==> src/rtl/mem_port_arbiter.sv <==
// Arbiter for the unified memory port shared by the IF and MEM pipeline stages.
// Sequences one fixed-latency access at a time; MEM has priority, bounded by a starvation counter.
module mem_port_arbiter #(
    parameter int unsigned WORD_SIZE    = 16,
    parameter int unsigned MEM_LATENCY  = 2,
    parameter int unsigned STARVE_LIMIT = 3
) (
    input  logic                 clk,
    input  logic                 reset_n,
    input  logic                 if_req,
    input  logic [WORD_SIZE-1:0] if_addr,
    output logic [WORD_SIZE-1:0] if_data,
    output logic                 if_ready,
    input  logic                 mem_req,
    input  logic                 mem_we,
    input  logic [WORD_SIZE-1:0] mem_addr,
    input  logic [WORD_SIZE-1:0] mem_wdata,
    output logic [WORD_SIZE-1:0] mem_rdata,
    output logic                 mem_ready,
    output logic                 stall_if,
    output logic                 stall_mem,
    output logic                 ram_read,
    output logic                 ram_write,
    output logic [WORD_SIZE-1:0] ram_addr,
    output logic [WORD_SIZE-1:0] ram_wdata,
    input  logic [WORD_SIZE-1:0] ram_rdata,
    output logic                 busy
);

    localparam int unsigned CNT_W = 4;
    localparam int unsigned STV_W = 3;

    typedef enum logic [1:0] {
        IDLE   = 2'd0,
        ACCESS = 2'd1,
        RESP   = 2'd2
    } state_t;

    state_t               state_q, state_d;
    logic [CNT_W-1:0]     cnt_q, cnt_d;
    logic [STV_W-1:0]     starve_q, starve_d;
    logic                 owner_mem_q, owner_mem_d;
    logic                 ram_read_d, ram_write_d;
    logic [WORD_SIZE-1:0] ram_addr_d, ram_wdata_d;
    logic [WORD_SIZE-1:0] if_data_d, mem_rdata_d;
    logic                 if_ready_d, mem_ready_d, busy_d;
    logic                 grant_if;

    // Stall the stage until its completion pulse arrives
    assign stall_if  = if_req  & ~if_ready;
    assign stall_mem = mem_req & ~mem_ready;

    // IF wins when MEM is absent or IF has waited through STARVE_LIMIT MEM grants
    assign grant_if = if_req & (~mem_req | (starve_q == STV_W'(STARVE_LIMIT)));

    always_comb begin
        state_d     = state_q;
        cnt_d       = cnt_q;
        starve_d    = starve_q;
        owner_mem_d = owner_mem_q;
        ram_read_d  = ram_read;
        ram_write_d = ram_write;
        ram_addr_d  = ram_addr;
        ram_wdata_d = ram_wdata;
        if_data_d   = if_data;
        mem_rdata_d = mem_rdata;
        if_ready_d  = 1'b0;
        mem_ready_d = 1'b0;

        unique case (state_q)
            IDLE: begin
                if (!if_req) begin
                    starve_d = '0;
                end
                if (grant_if) begin
                    owner_mem_d = 1'b0;
                    ram_read_d  = 1'b1;
                    ram_write_d = 1'b0;
                    ram_addr_d  = if_addr;
                    starve_d    = '0;
                    cnt_d       = CNT_W'(MEM_LATENCY - 1);
                    state_d     = ACCESS;
                end else if (mem_req) begin
                    owner_mem_d = 1'b1;
                    ram_read_d  = ~mem_we;
                    ram_write_d = mem_we;
                    ram_addr_d  = mem_addr;
                    ram_wdata_d = mem_wdata;
                    if (if_req && (starve_q != {STV_W{1'b1}})) begin
                        starve_d = starve_q + STV_W'(1);
                    end
                    cnt_d       = CNT_W'(MEM_LATENCY - 1);
                    state_d     = ACCESS;
                end
            end
            ACCESS: begin
                if (cnt_q == '0) begin
                    if (ram_read) begin
                        if (owner_mem_q) mem_rdata_d = ram_rdata;
                        else             if_data_d   = ram_rdata;
                    end
                    ram_read_d  = 1'b0;
                    ram_write_d = 1'b0;
                    mem_ready_d = owner_mem_q;
                    if_ready_d  = ~owner_mem_q;
                    state_d     = RESP;
                end else begin
                    cnt_d = cnt_q - CNT_W'(1);
                end
            end
            RESP: begin
                // Requests are ignored here so a still-held request is not regranted
                state_d = IDLE;
            end
            default: begin
                state_d = IDLE;
            end
        endcase

        busy_d = (state_d != IDLE);
    end

    always_ff @(posedge clk) begin
        if (!reset_n) begin
            state_q     <= IDLE;
            cnt_q       <= '0;
            starve_q    <= '0;
            owner_mem_q <= 1'b0;
            ram_read    <= 1'b0;
            ram_write   <= 1'b0;
            ram_addr    <= '0;
            ram_wdata   <= '0;
            if_data     <= '0;
            mem_rdata   <= '0;
            if_ready    <= 1'b0;
            mem_ready   <= 1'b0;
            busy        <= 1'b0;
        end else begin
            state_q     <= state_d;
            cnt_q       <= cnt_d;
            starve_q    <= starve_d;
            owner_mem_q <= owner_mem_d;
            ram_read    <= ram_read_d;
            ram_write   <= ram_write_d;
            ram_addr    <= ram_addr_d;
            ram_wdata   <= ram_wdata_d;
            if_data     <= if_data_d;
            mem_rdata   <= mem_rdata_d;
            if_ready    <= if_ready_d;
            mem_ready   <= mem_ready_d;
            busy        <= busy_d;
        end
    end

endmodule

==> config.mk <==
export PLATFORM = ihp-sg13g2
export DESIGN_NAME = mem_port_arbiter
export DESIGN_NICKNAME = d
export VERILOG_FILES = /design/src/rtl/mem_port_arbiter.sv
export SDC_FILE = /design/constraint.sdc
export NUM_CORES = 1
export LEC_CHECK = 0
export BUFFER_PORTS_ARGS = -buffer_cell sg13g2_buf_2
export CORE_MARGIN = 22
export CORE_UTILIZATION = 52
export CTS_BUF_LIST = sg13g2_buf_4
export CTS_CLUSTER_SIZE = 4
export DETAILED_ROUTE_END_ITERATION = 8
export HOLD_SLACK_MARGIN = 0.12
export PLACE_DENSITY_LB_ADDON = 0.2
export SLEW_MARGIN = 20
export SYNTH_ARGS = -nofsm -noshare
export SYNTH_HDL_FRONTEND = slang
export SYNTH_SLANG_ARGS = --single-unit
==> constraint.sdc <==
create_clock -name clk -period 1.25 [get_ports clk]
set_input_delay 0.0625 -clock clk [delete_from_list [all_inputs] [get_ports clk]]
set_output_delay 0.0625 -clock clk [all_outputs]
set_load 0.02 [all_outputs]
==> results of run 1 <==
## worst max-delay path by stage
stage | end | slack, ns | cells past startpoint
3_5_place_dp | mem_rdata[8]$_SDFFE_PN0P_ | 0.11 | 5
5_1_grt | ram_addr[5]$_SDFFE_PN0P_ | 0.02 | 5
3_3_place_gp | mem_rdata[5]$_SDFFE_PN0P_ | 0.14 | 5
2_1_floorplan | if_data[0]$_SDFFE_PN0P_ | 0.25 | 6
4_1_cts | mem_rdata[8]$_SDFFE_PN0P_ | 0.08 | 5
6_report | ram_addr[5]$_SDFFE_PN0P_ | 0.09 | 5
## cell families after synthesis
group / Yosys count
other: 1
DFF: 79
buffers and inverters: 32
AOI/OAI and AO/OA: 97
and+or+nand+nor: 109
muxes: 32
## repair_timing
action,4_1_cts,5_1_grt
hold buffers,66,0
hold endpoints to repair,73,0
setup buffers,0,2
setup endpoints to repair,0,19
gates resized for setup,0,2
## state kept, by name, summed over array words and instances, names as in the netlist
| name | flops |
|---|---|
| starve_q | 3 |
| state_q | 2 |
| owner_mem_q | 1 |
| if_ready | 1 |
| ram_addr | 16 |
| mem_rdata | 16 |
| ram_write | 1 |
| cnt_q | 4 |
| if_data | 16 |
| ram_wdata | 16 |
| mem_ready | 1 |
| busy | 1 |
| ram_read | 1 |
## per-layer routing
layer | GRT usage | up-vias
Metal1 | - | 1826
Metal2 | 0.267 | 1578
Metal3 | 0.128 | 98
Metal4 | 0.00377 | 0
Metal5 | 0 | -
## through the flow
| stage | setup slack (ns) | cell area [um^2] |
|---|---|---|
| 2_1_floorplan | 0.245 | 7270 |
| 3_3_place_gp | 0.137 | 8560 |
| 3_5_place_dp | 0.105 | 8560 |
| 4_1_cts | 0.0837 | 9890 |
| 5_1_grt | 0.0201 | 9920 |
| 6_report | 0.0943 | 9920 |
## worst max-delay path: stages (launching register included)
cell,delay [ns]
dfrbpq_1,0.21
nor2_2,0.12
nand2b_1,0.26
buf_2,0.20
a21oi_1,0.12
a21oi_1,0.11
## report_power, final
part           switching [mW]  internal (mW)  total [mW]
clock network           0.554          0.497        1.05
registers              0.0541           3.59        3.64
logic                   0.399          0.375       0.773
## synth_stat cells
master / count / area, um^2
a21o_1: 1 / 12.7
a21oi_1: 55 / 499
a21oi_2: 1 / 14.5
a221oi_1: 1 / 14.5
a22oi_1: 2 / 21.7
and2_1: 37 / 336
and3_1: 1 / 12.7
buf_1: 11 / 79.8
buf_16: 2 / 90.7
buf_2: 7 / 63.5
buf_4: 3 / 43.5
buf_8: 2 / 47.2
dfrbpq_1: 79 / 3870
inv_1: 7 / 38.1
mux2_1: 20 / 363
mux2_2: 12 / 240
nand2_1: 18 / 131
nand2_2: 1 / 10.9
nand2b_1: 2 / 18.1
nand3_1: 22 / 200
nand3b_1: 2 / 25.4
nand4_1: 2 / 21.8
nor2_1: 10 / 72.6
nor2_2: 3 / 32.7
nor2b_1: 2 / 18.1
nor2b_2: 1 / 12.7
nor3_1: 5 / 45.4
o21ai_1: 37 / 336
or2_1: 2 / 18.1
or3_1: 1 / 12.7
tiehi: 1 / 7.26
## layout make-up
type / count / area (um^2)
Multi-Input combinational cell: 238 / 2470
Inverter: 7 / 38.1
Sequential cell: 79 / 3870
Tie cell: 79 / 573
Clock inverter: 1 / 5.44
Fill cell: 481 / 2500
Timing Repair Buffer: 244 / 2720
Clock buffer: 17 / 247
==> results.cfg, run 1 <==
[status]
outcome = finished, violations left
violations = fanout limit

[sta]
period_needed_ns = 1.16
tightest_slew_ns = 0.263
worst_hold_slack_ns = 0.155
timing.final.crit_share = 0.925
fmax_ghz = 0.865
setup-tns-final_ns = 0
finClkSkew_ns = 0.00639
finalHoldViolations = 0
rsz0062_at_grt = no
slew_viol_final = 0
drv_fanout = 1
slew_headroom = 0.895
finalSetupViolations = 0

[grt]
grt_pass1_wl_um = 25900
grt_max_degree = 17
antenna_found_initial = 0
overflow = 0
track_usage = 0.0951
grt_pass1_vias = 3608

[clock_tree]
cts_max_level = 4
clock-root-buffer = buf_4
clk_pin_slew_worst_paths_ns = 0.05
clk_latency_ns = 0.29
clk_path_buf_depth = 2
cts_tree = built
numCtsBuffers = 17
cts.sinks = 79

[critical_path]
worst-setup-path-type = register to register
reg2regPathDepth = 5
crit_required_ns = 1.41
worst-path-max-fanout = 8
endpoint_kind = register
crit_start = state_q[0]$_SDFF_PN0_
r2r-end = ram_addr[5]$_SDFFE_PN0P_
reg2reg_from = state_q[0]$_SDFF_PN0_
arrival_ns = 1.32
worst-r2r-setup-slack_ns = 0.09
critPathLaunchType = register

[power_and_ir_drop]
p_leak_nw = 239
p_total_mw = 5.47
p_per_area_nw_per_um2 = 551
peakVddDrop_mv = 10.3

[floorplanning]
fp.coreArea_um2 = 12400
rows = 29
die_area_um2 = 24800
nWellTaps = 0
initial_core_util = 0.540
die_x_um = 158
pin_count = 140
die_h_um = 158

[routing]
dr.max_layer_used = Metal4
wl_per_cell_um = 25.7
drt-metal2-wl_um = 9900
routed-wl-metal4_um = 532
firstDrtPassIters = 5
num_vias = 3502
ant_nets = 0
wl_metal3_um = 6680
drt-initial-drc-count = 192
drc_errors = 0
via_per_inst = 5.27
routed_wl_um = 17100

[synth]
avgSynthCellArea_um2 = 19.2
synth.cell_area_um2 = 6710
ys_ff_latch = 79
synthCells = 350
synth-simple-area-share = 0.144
synth_xor_area_frac = 0
synth_comb_area_leader = simple AND/OR/NAND/NOR gates
synth_compound_area_frac = 0.134
ys_seq_area_frac = 0.577
ys_types = 31
synthMuxAreaShare = 0.0898
yosys_warnings = 1

[worst_hold_path]
hold_path.class = primary input to register
hold_path_startpoint = if_req
hold_end = cnt_q[1]$_SDFFE_PN0P_
min_path_cells = 5

[place]
gp_congestion = 0.579
placedCellCount = 579
place_hpwl_um = 12200
numPortBuffers = 139

[final_layout]
drive_gt1_frac = 0.284
area_delta_synth_final_pct = 47.9
final_common_cell = buf_2
nets = 735
fin_cells = 665
fin_util = 0.799
antenna_cells = 0
layout_common_cells = 146 x buf_2, 79 x dfrbpq_1, 79 x tiehi

[job]
cap_violations = 0
(Power assumes the default switching activity.)
==> inputs of run 2 (changes only) <==
- CORE_UTILIZATION: 52 -> 56
- REMOVE_ABC_BUFFERS: default -> 1
- clock period: 1.25 -> 1.4 ns (I/O delays scaled with it)
==> results.cfg, run 2 (same netlist as run 1, synthesis figures left out) <==
[sta]
worst_hold_slack_ns = 0.160
finalWorstSetupSlack_ns = 0.135
finClkSkew_ns = 0.00771
tightest_slew_ns = 0.370
finalHoldViolations = 0
rsz0062_at_grt = no
period_needed_ns = 1.27
finalSetupViolations = 0
fmax_ghz = 0.790
slew_headroom = 0.853
timing.final.crit_share = 0.904
setup-tns-final_ns = 0
drv_fanout = 1
slew_viol_final = 0

[clock_tree]
clk_path_buf_depth = 2
cts_hold_buf = 66
clk_latency_ns = 0.29
cts_tree = built
cts_resized = 0
post-cts-setup-buffers = 0
numCtsBuffers = 17
clk_pin_slew_worst_paths_ns = 0.04
cts.sinks = 79
cts_max_level = 4
clock-root-buffer = buf_4

[critical_path]
worstPathCellList = nor2_2 > buf_1 > and2_1 > buf_1 > nand3_1 > a21oi_1
endpoint_kind = register
reg2regPathDepth = 6
critPathLaunchType = register
crit_start = state_q[0]$_SDFF_PN0_
worst-r2r-setup-slack_ns = 0.13
worst-setup-path-type = register to register
worst-path-max-fanout = 8
critPathMaxStageDelay_ns = 0.22
crit_required_ns = 1.56
path_buf_inv = 2
reg2reg_from = state_q[0]$_SDFF_PN0_
slowest_stage = dfrbpq_1
r2r-end = ram_wdata[0]$_SDFFE_PN0P_
critPathTopFamily = simple AND/OR/NAND/NOR gates
arrival_ns = 1.42
cp_common_cell = buf_1

[grt]
overflow = 0
grt_max_degree = 17
grt_pass1_wl_um = 27300
antenna_found_initial = 0
track_usage = 0.106
grt_pass1_vias = 3817

[power_and_ir_drop]
p_per_area_nw_per_um2 = 497
peakVddDrop_mv = 6.16
p_leak_nw = 196

[status]
violations = fanout limit
outcome = finished, violations left

[final_layout]
nets = 730
antenna_cells = 0
final_common_cell = buf_2
drive_gt1_frac = 0.270
fin_area_um2 = 9810
area_delta_synth_final_pct = 46.2
fillers = 381
layout_common_cells = 142 x buf_2, 79 x dfrbpq_1, 79 x tiehi
fin_util = 0.851

[routing]
wl_per_cell_um = 27.9
routed_wl_um = 18400
ant_nets = 0
drt-initial-drc-count = 367
firstDrtPassIters = 4
via_per_inst = 5.67
drc_errors = 0
num_vias = 3742

[worst_hold_path]
hold_path.class = primary input to register
min_path_cells = 5
hold_path_startpoint = if_req
hold_end = cnt_q[1]$_SDFFE_PN0P_

[floorplanning]
initial_core_util = 0.582
fp.coreArea_um2 = 11500
pin_count = 140
nWellTaps = 0
die_h_um = 153
die_area_um2 = 23500
rows = 28
die_x_um = 153

[place]
dp_slack_ns = 0.173
numPortBuffers = 139
gp_congestion = 0.555
place_hpwl_um = 11800
postPlaceCellArea_um2 = 8480

[job]
cap_violations = 0
==> run 2: layout make-up <==
type / instances / area (um^2) / area share
Clock buffer: 17 / 247 / 0.0252
Tie cell: 79 / 573 / 0.0585
Clock inverter: 1 / 5.44 / 0.000555
Timing Repair Buffer: 239 / 2610 / 0.266
Sequential cell: 79 / 3870 / 0.395
Inverter: 7 / 38.1 / 0.00388
Multi-Input combinational cell: 238 / 2470 / 0.252
==> run 2: how the worst max path moves through the flow <==
stage | slack, ns | depth (start not counted) | to
2_1_floorplan | -0.19 | 4 | if_data[2]$_SDFFE_PN0P_
6_report | 0.13 | 6 | ram_wdata[0]$_SDFFE_PN0P_
3_3_place_gp | 0.22 | 5 | if_data[5]$_SDFFE_PN0P_
3_5_place_dp | 0.17 | 5 | if_data[7]$_SDFFE_PN0P_
4_1_cts | 0.17 | 5 | if_data[7]$_SDFFE_PN0P_
5_1_grt | 0.05 | 5 | ram_addr[14]$_SDFFE_PN0P_
==> run 2: per-stage QoR <==
| stage | total power [mW] | std cells |
|---|---|---|
| after floorplan | 3.55 | 403 |
| after global placement | 3.81 | 576 |
| after detailed placement | 3.82 | 576 |
| after CTS | 4.83 | 660 |
| after global routing | 5.02 | 660 |
| final | 4.88 | 660 |
==> run 2: tightest hold or removal path, stage by stage <==
cell and delay [ns]:
buf_2 0.07, nor3_1 0.04, or3_1 0.13, a22oi_1 0.07, nor2_1 0.04
==> run 2: per-layer routing <==
metal / wire length [um] / up-vias / global-route usage
Metal1: - / 1816 / -
Metal4: 1270 / 4 / 0.00663
Metal3: 7480 / 190 / 0.150
Metal5: 19 / - / 0
Metal2: 9620 / 1732 / 0.286
==> run 2: power breakdown <==
part	internal (mW)	switching, mW	total, mW
Sequential	3.20	0.0536	3.26
Combinational	0.317	0.367	0.683
Clock	0.444	0.495	0.939
==> inputs of run 3 (changes only) <==
- CORE_UTILIZATION: 56 -> 50
- SETUP_SLACK_MARGIN: default -> 0.4
==> results.cfg, run 3 (same netlist as run 1, synthesis figures left out) <==
[power_and_ir_drop]
p_leak_nw = 263
peakVddDrop_mv = 5.63
p_total_mw = 4.98
p_per_area_nw_per_um2 = 477

[place]
place_hpwl_um = 12100
gp_congestion = 0.559
postPlaceCellArea_um2 = 8490
numPortBuffers = 139

[critical_path]
worstPathCellList = nand3b_1 > buf_4 > a21oi_2 > buf_2 > buf_8 > a21oi_2 > a21oi_2
path_buf_inv = 3
critPathTopFamily = buffers and inverters
reg2reg_from = starve_q[0]$_SDFFE_PN0P_
worst-r2r-setup-slack_ns = 0.33
critPathMaxStageDelay_ns = 0.21
endpoint_kind = register
slowest_stage = dfrbpq_2
r2r-end = ram_addr[11]$_SDFFE_PN0P_
critPathLaunchType = register
cp_common_cell = a21oi_2
arrival_ns = 1.22
crit_required_ns = 1.55
reg2regPathDepth = 7
worst-path-max-fanout = 4
worst-setup-path-type = register to register

[worst_hold_path]
hold_path_startpoint = if_req
hold_end = cnt_q[1]$_SDFFE_PN0P_
hold_path.class = primary input to register
min_path_cells = 5

[clock_tree]
clk_latency_ns = 0.28
cts_max_level = 4
clock-root-buffer = buf_4
cts_tree = built
clk_path_buf_depth = 2
clk_pin_slew_worst_paths_ns = 0.04
numCtsBuffers = 17
cts.sinks = 79

[final_layout]
layout_common_cells = 153 x buf_2, 79 x tiehi, 72 x dfrbpq_1
area_delta_synth_final_pct = 55.6
fin_util = 0.796
antenna_cells = 0
multi_input_area_um2 = 2540
nets = 775
final_common_cell = buf_2
fin_area_um2 = 10400
fillers = 501
regArea_um2 = 3880
drive_gt1_frac = 0.322

[status]
outcome = finished, violations left
violations = fanout limit

[sta]
slew_viol_final = 0
timing.final.crit_share = 0.765
drv_fanout = 1
tightest_slew_ns = 0.192
period_needed_ns = 1.07
finClkSkew_ns = 0.00613
fmax_ghz = 0.933
finalHoldViolations = 0
worst_hold_slack_ns = 0.198
finalSetupViolations = 0
rsz0062_at_grt = yes
slew_headroom = 0.923

[floorplanning]
initial_core_util = 0.511
nWellTaps = 0
pin_count = 140
die_x_um = 160
rows = 30
die_h_um = 160
die_area_um2 = 25500
fp.coreArea_um2 = 13100

[routing]
ant_nets = 0
via_per_inst = 5.33
firstDrtPassIters = 4
num_vias = 3760
drt-initial-drc-count = 239
drc_errors = 0
routed_wl_um = 17900
wl_per_cell_um = 25.4

[grt]
grt_pass1_wl_um = 26400
track_usage = 0.0921
grt_max_degree = 17
grt_pass1_vias = 3817
overflow = 0
antenna_found_initial = 0

[job]
cap_violations = 0
-- run 3: cell type report --
| type | instances | area share |
|---|---|---|
| inverters | 7 | 0.00365 |
| clock buffers | 17 | 0.0236 |
| multi-input cells | 238 | 0.243 |
| repair buffers | 284 | 0.302 |
| clock inverters | 1 | 0.000521 |
| tie cells | 79 | 0.0549 |
| flip-flops and latches | 79 | 0.372 |
-- run 3: tightest hold or removal path, delay by kind of cell --
kind                   cells  cell delay (ns)
AO/OA/AOI/OAI              1             0.08
buffers and inverters      1             0.07
AND/OR/NAND/NOR            3             0.22
-- run 3: worst max path at each step --
stage               depth (start not counted)                          to                      from
finish                                      7   ram_addr[11]$_SDFFE_PN0P_  starve_q[0]$_SDFFE_PN0P_
CTS                                         6  mem_rdata[12]$_SDFFE_PN0P_     state_q[0]$_SDFF_PN0_
global route                                7   ram_addr[11]$_SDFFE_PN0P_  starve_q[1]$_SDFFE_PN0P_
floorplan                                   4     if_data[2]$_SDFFE_PN0P_     state_q[0]$_SDFF_PN0_
global placement                            5    ram_addr[6]$_SDFFE_PN0P_  starve_q[1]$_SDFFE_PN0P_
detailed placement                          5     if_data[2]$_SDFFE_PN0P_     state_q[0]$_SDFF_PN0_
-- run 3: power by group --
group	switching [mW]	total [mW]	internal, mW
clock network	0.493	0.937	0.444
registers	0.0502	3.26	3.21
logic	0.389	0.782	0.393
total	0.932	4.98	4.04
-- run 3: timing repair --
action,in CTS,in global routing
setup endpoints to repair,67,68
setup buffers,13,26
gates resized for setup,32,37
pin swaps,4,18
endpoints found under the hold margin,70,0
hold buffers,67,0
-- run 3: metrics by stage --
step,cells,setup TNS [ns],setup slack [ns]
final,705,0,0.329
after global routing,705,0,0.279
after CTS,679,0,0.369
after detailed placement,581,0,0.186
after global placement,581,0,0.248
after floorplan,403,-5.16,-0.189
-- run 3: routing by layer --
layer / track usage / routed length (um) / vias to the layer above
Metal1: - / - / 1908
Metal2: 0.245 / 10000 / 1730
Metal3: 0.136 / 7310 / 122
Metal4: 0.00107 / 593 / 0
Metal5: 0 / 0 / -
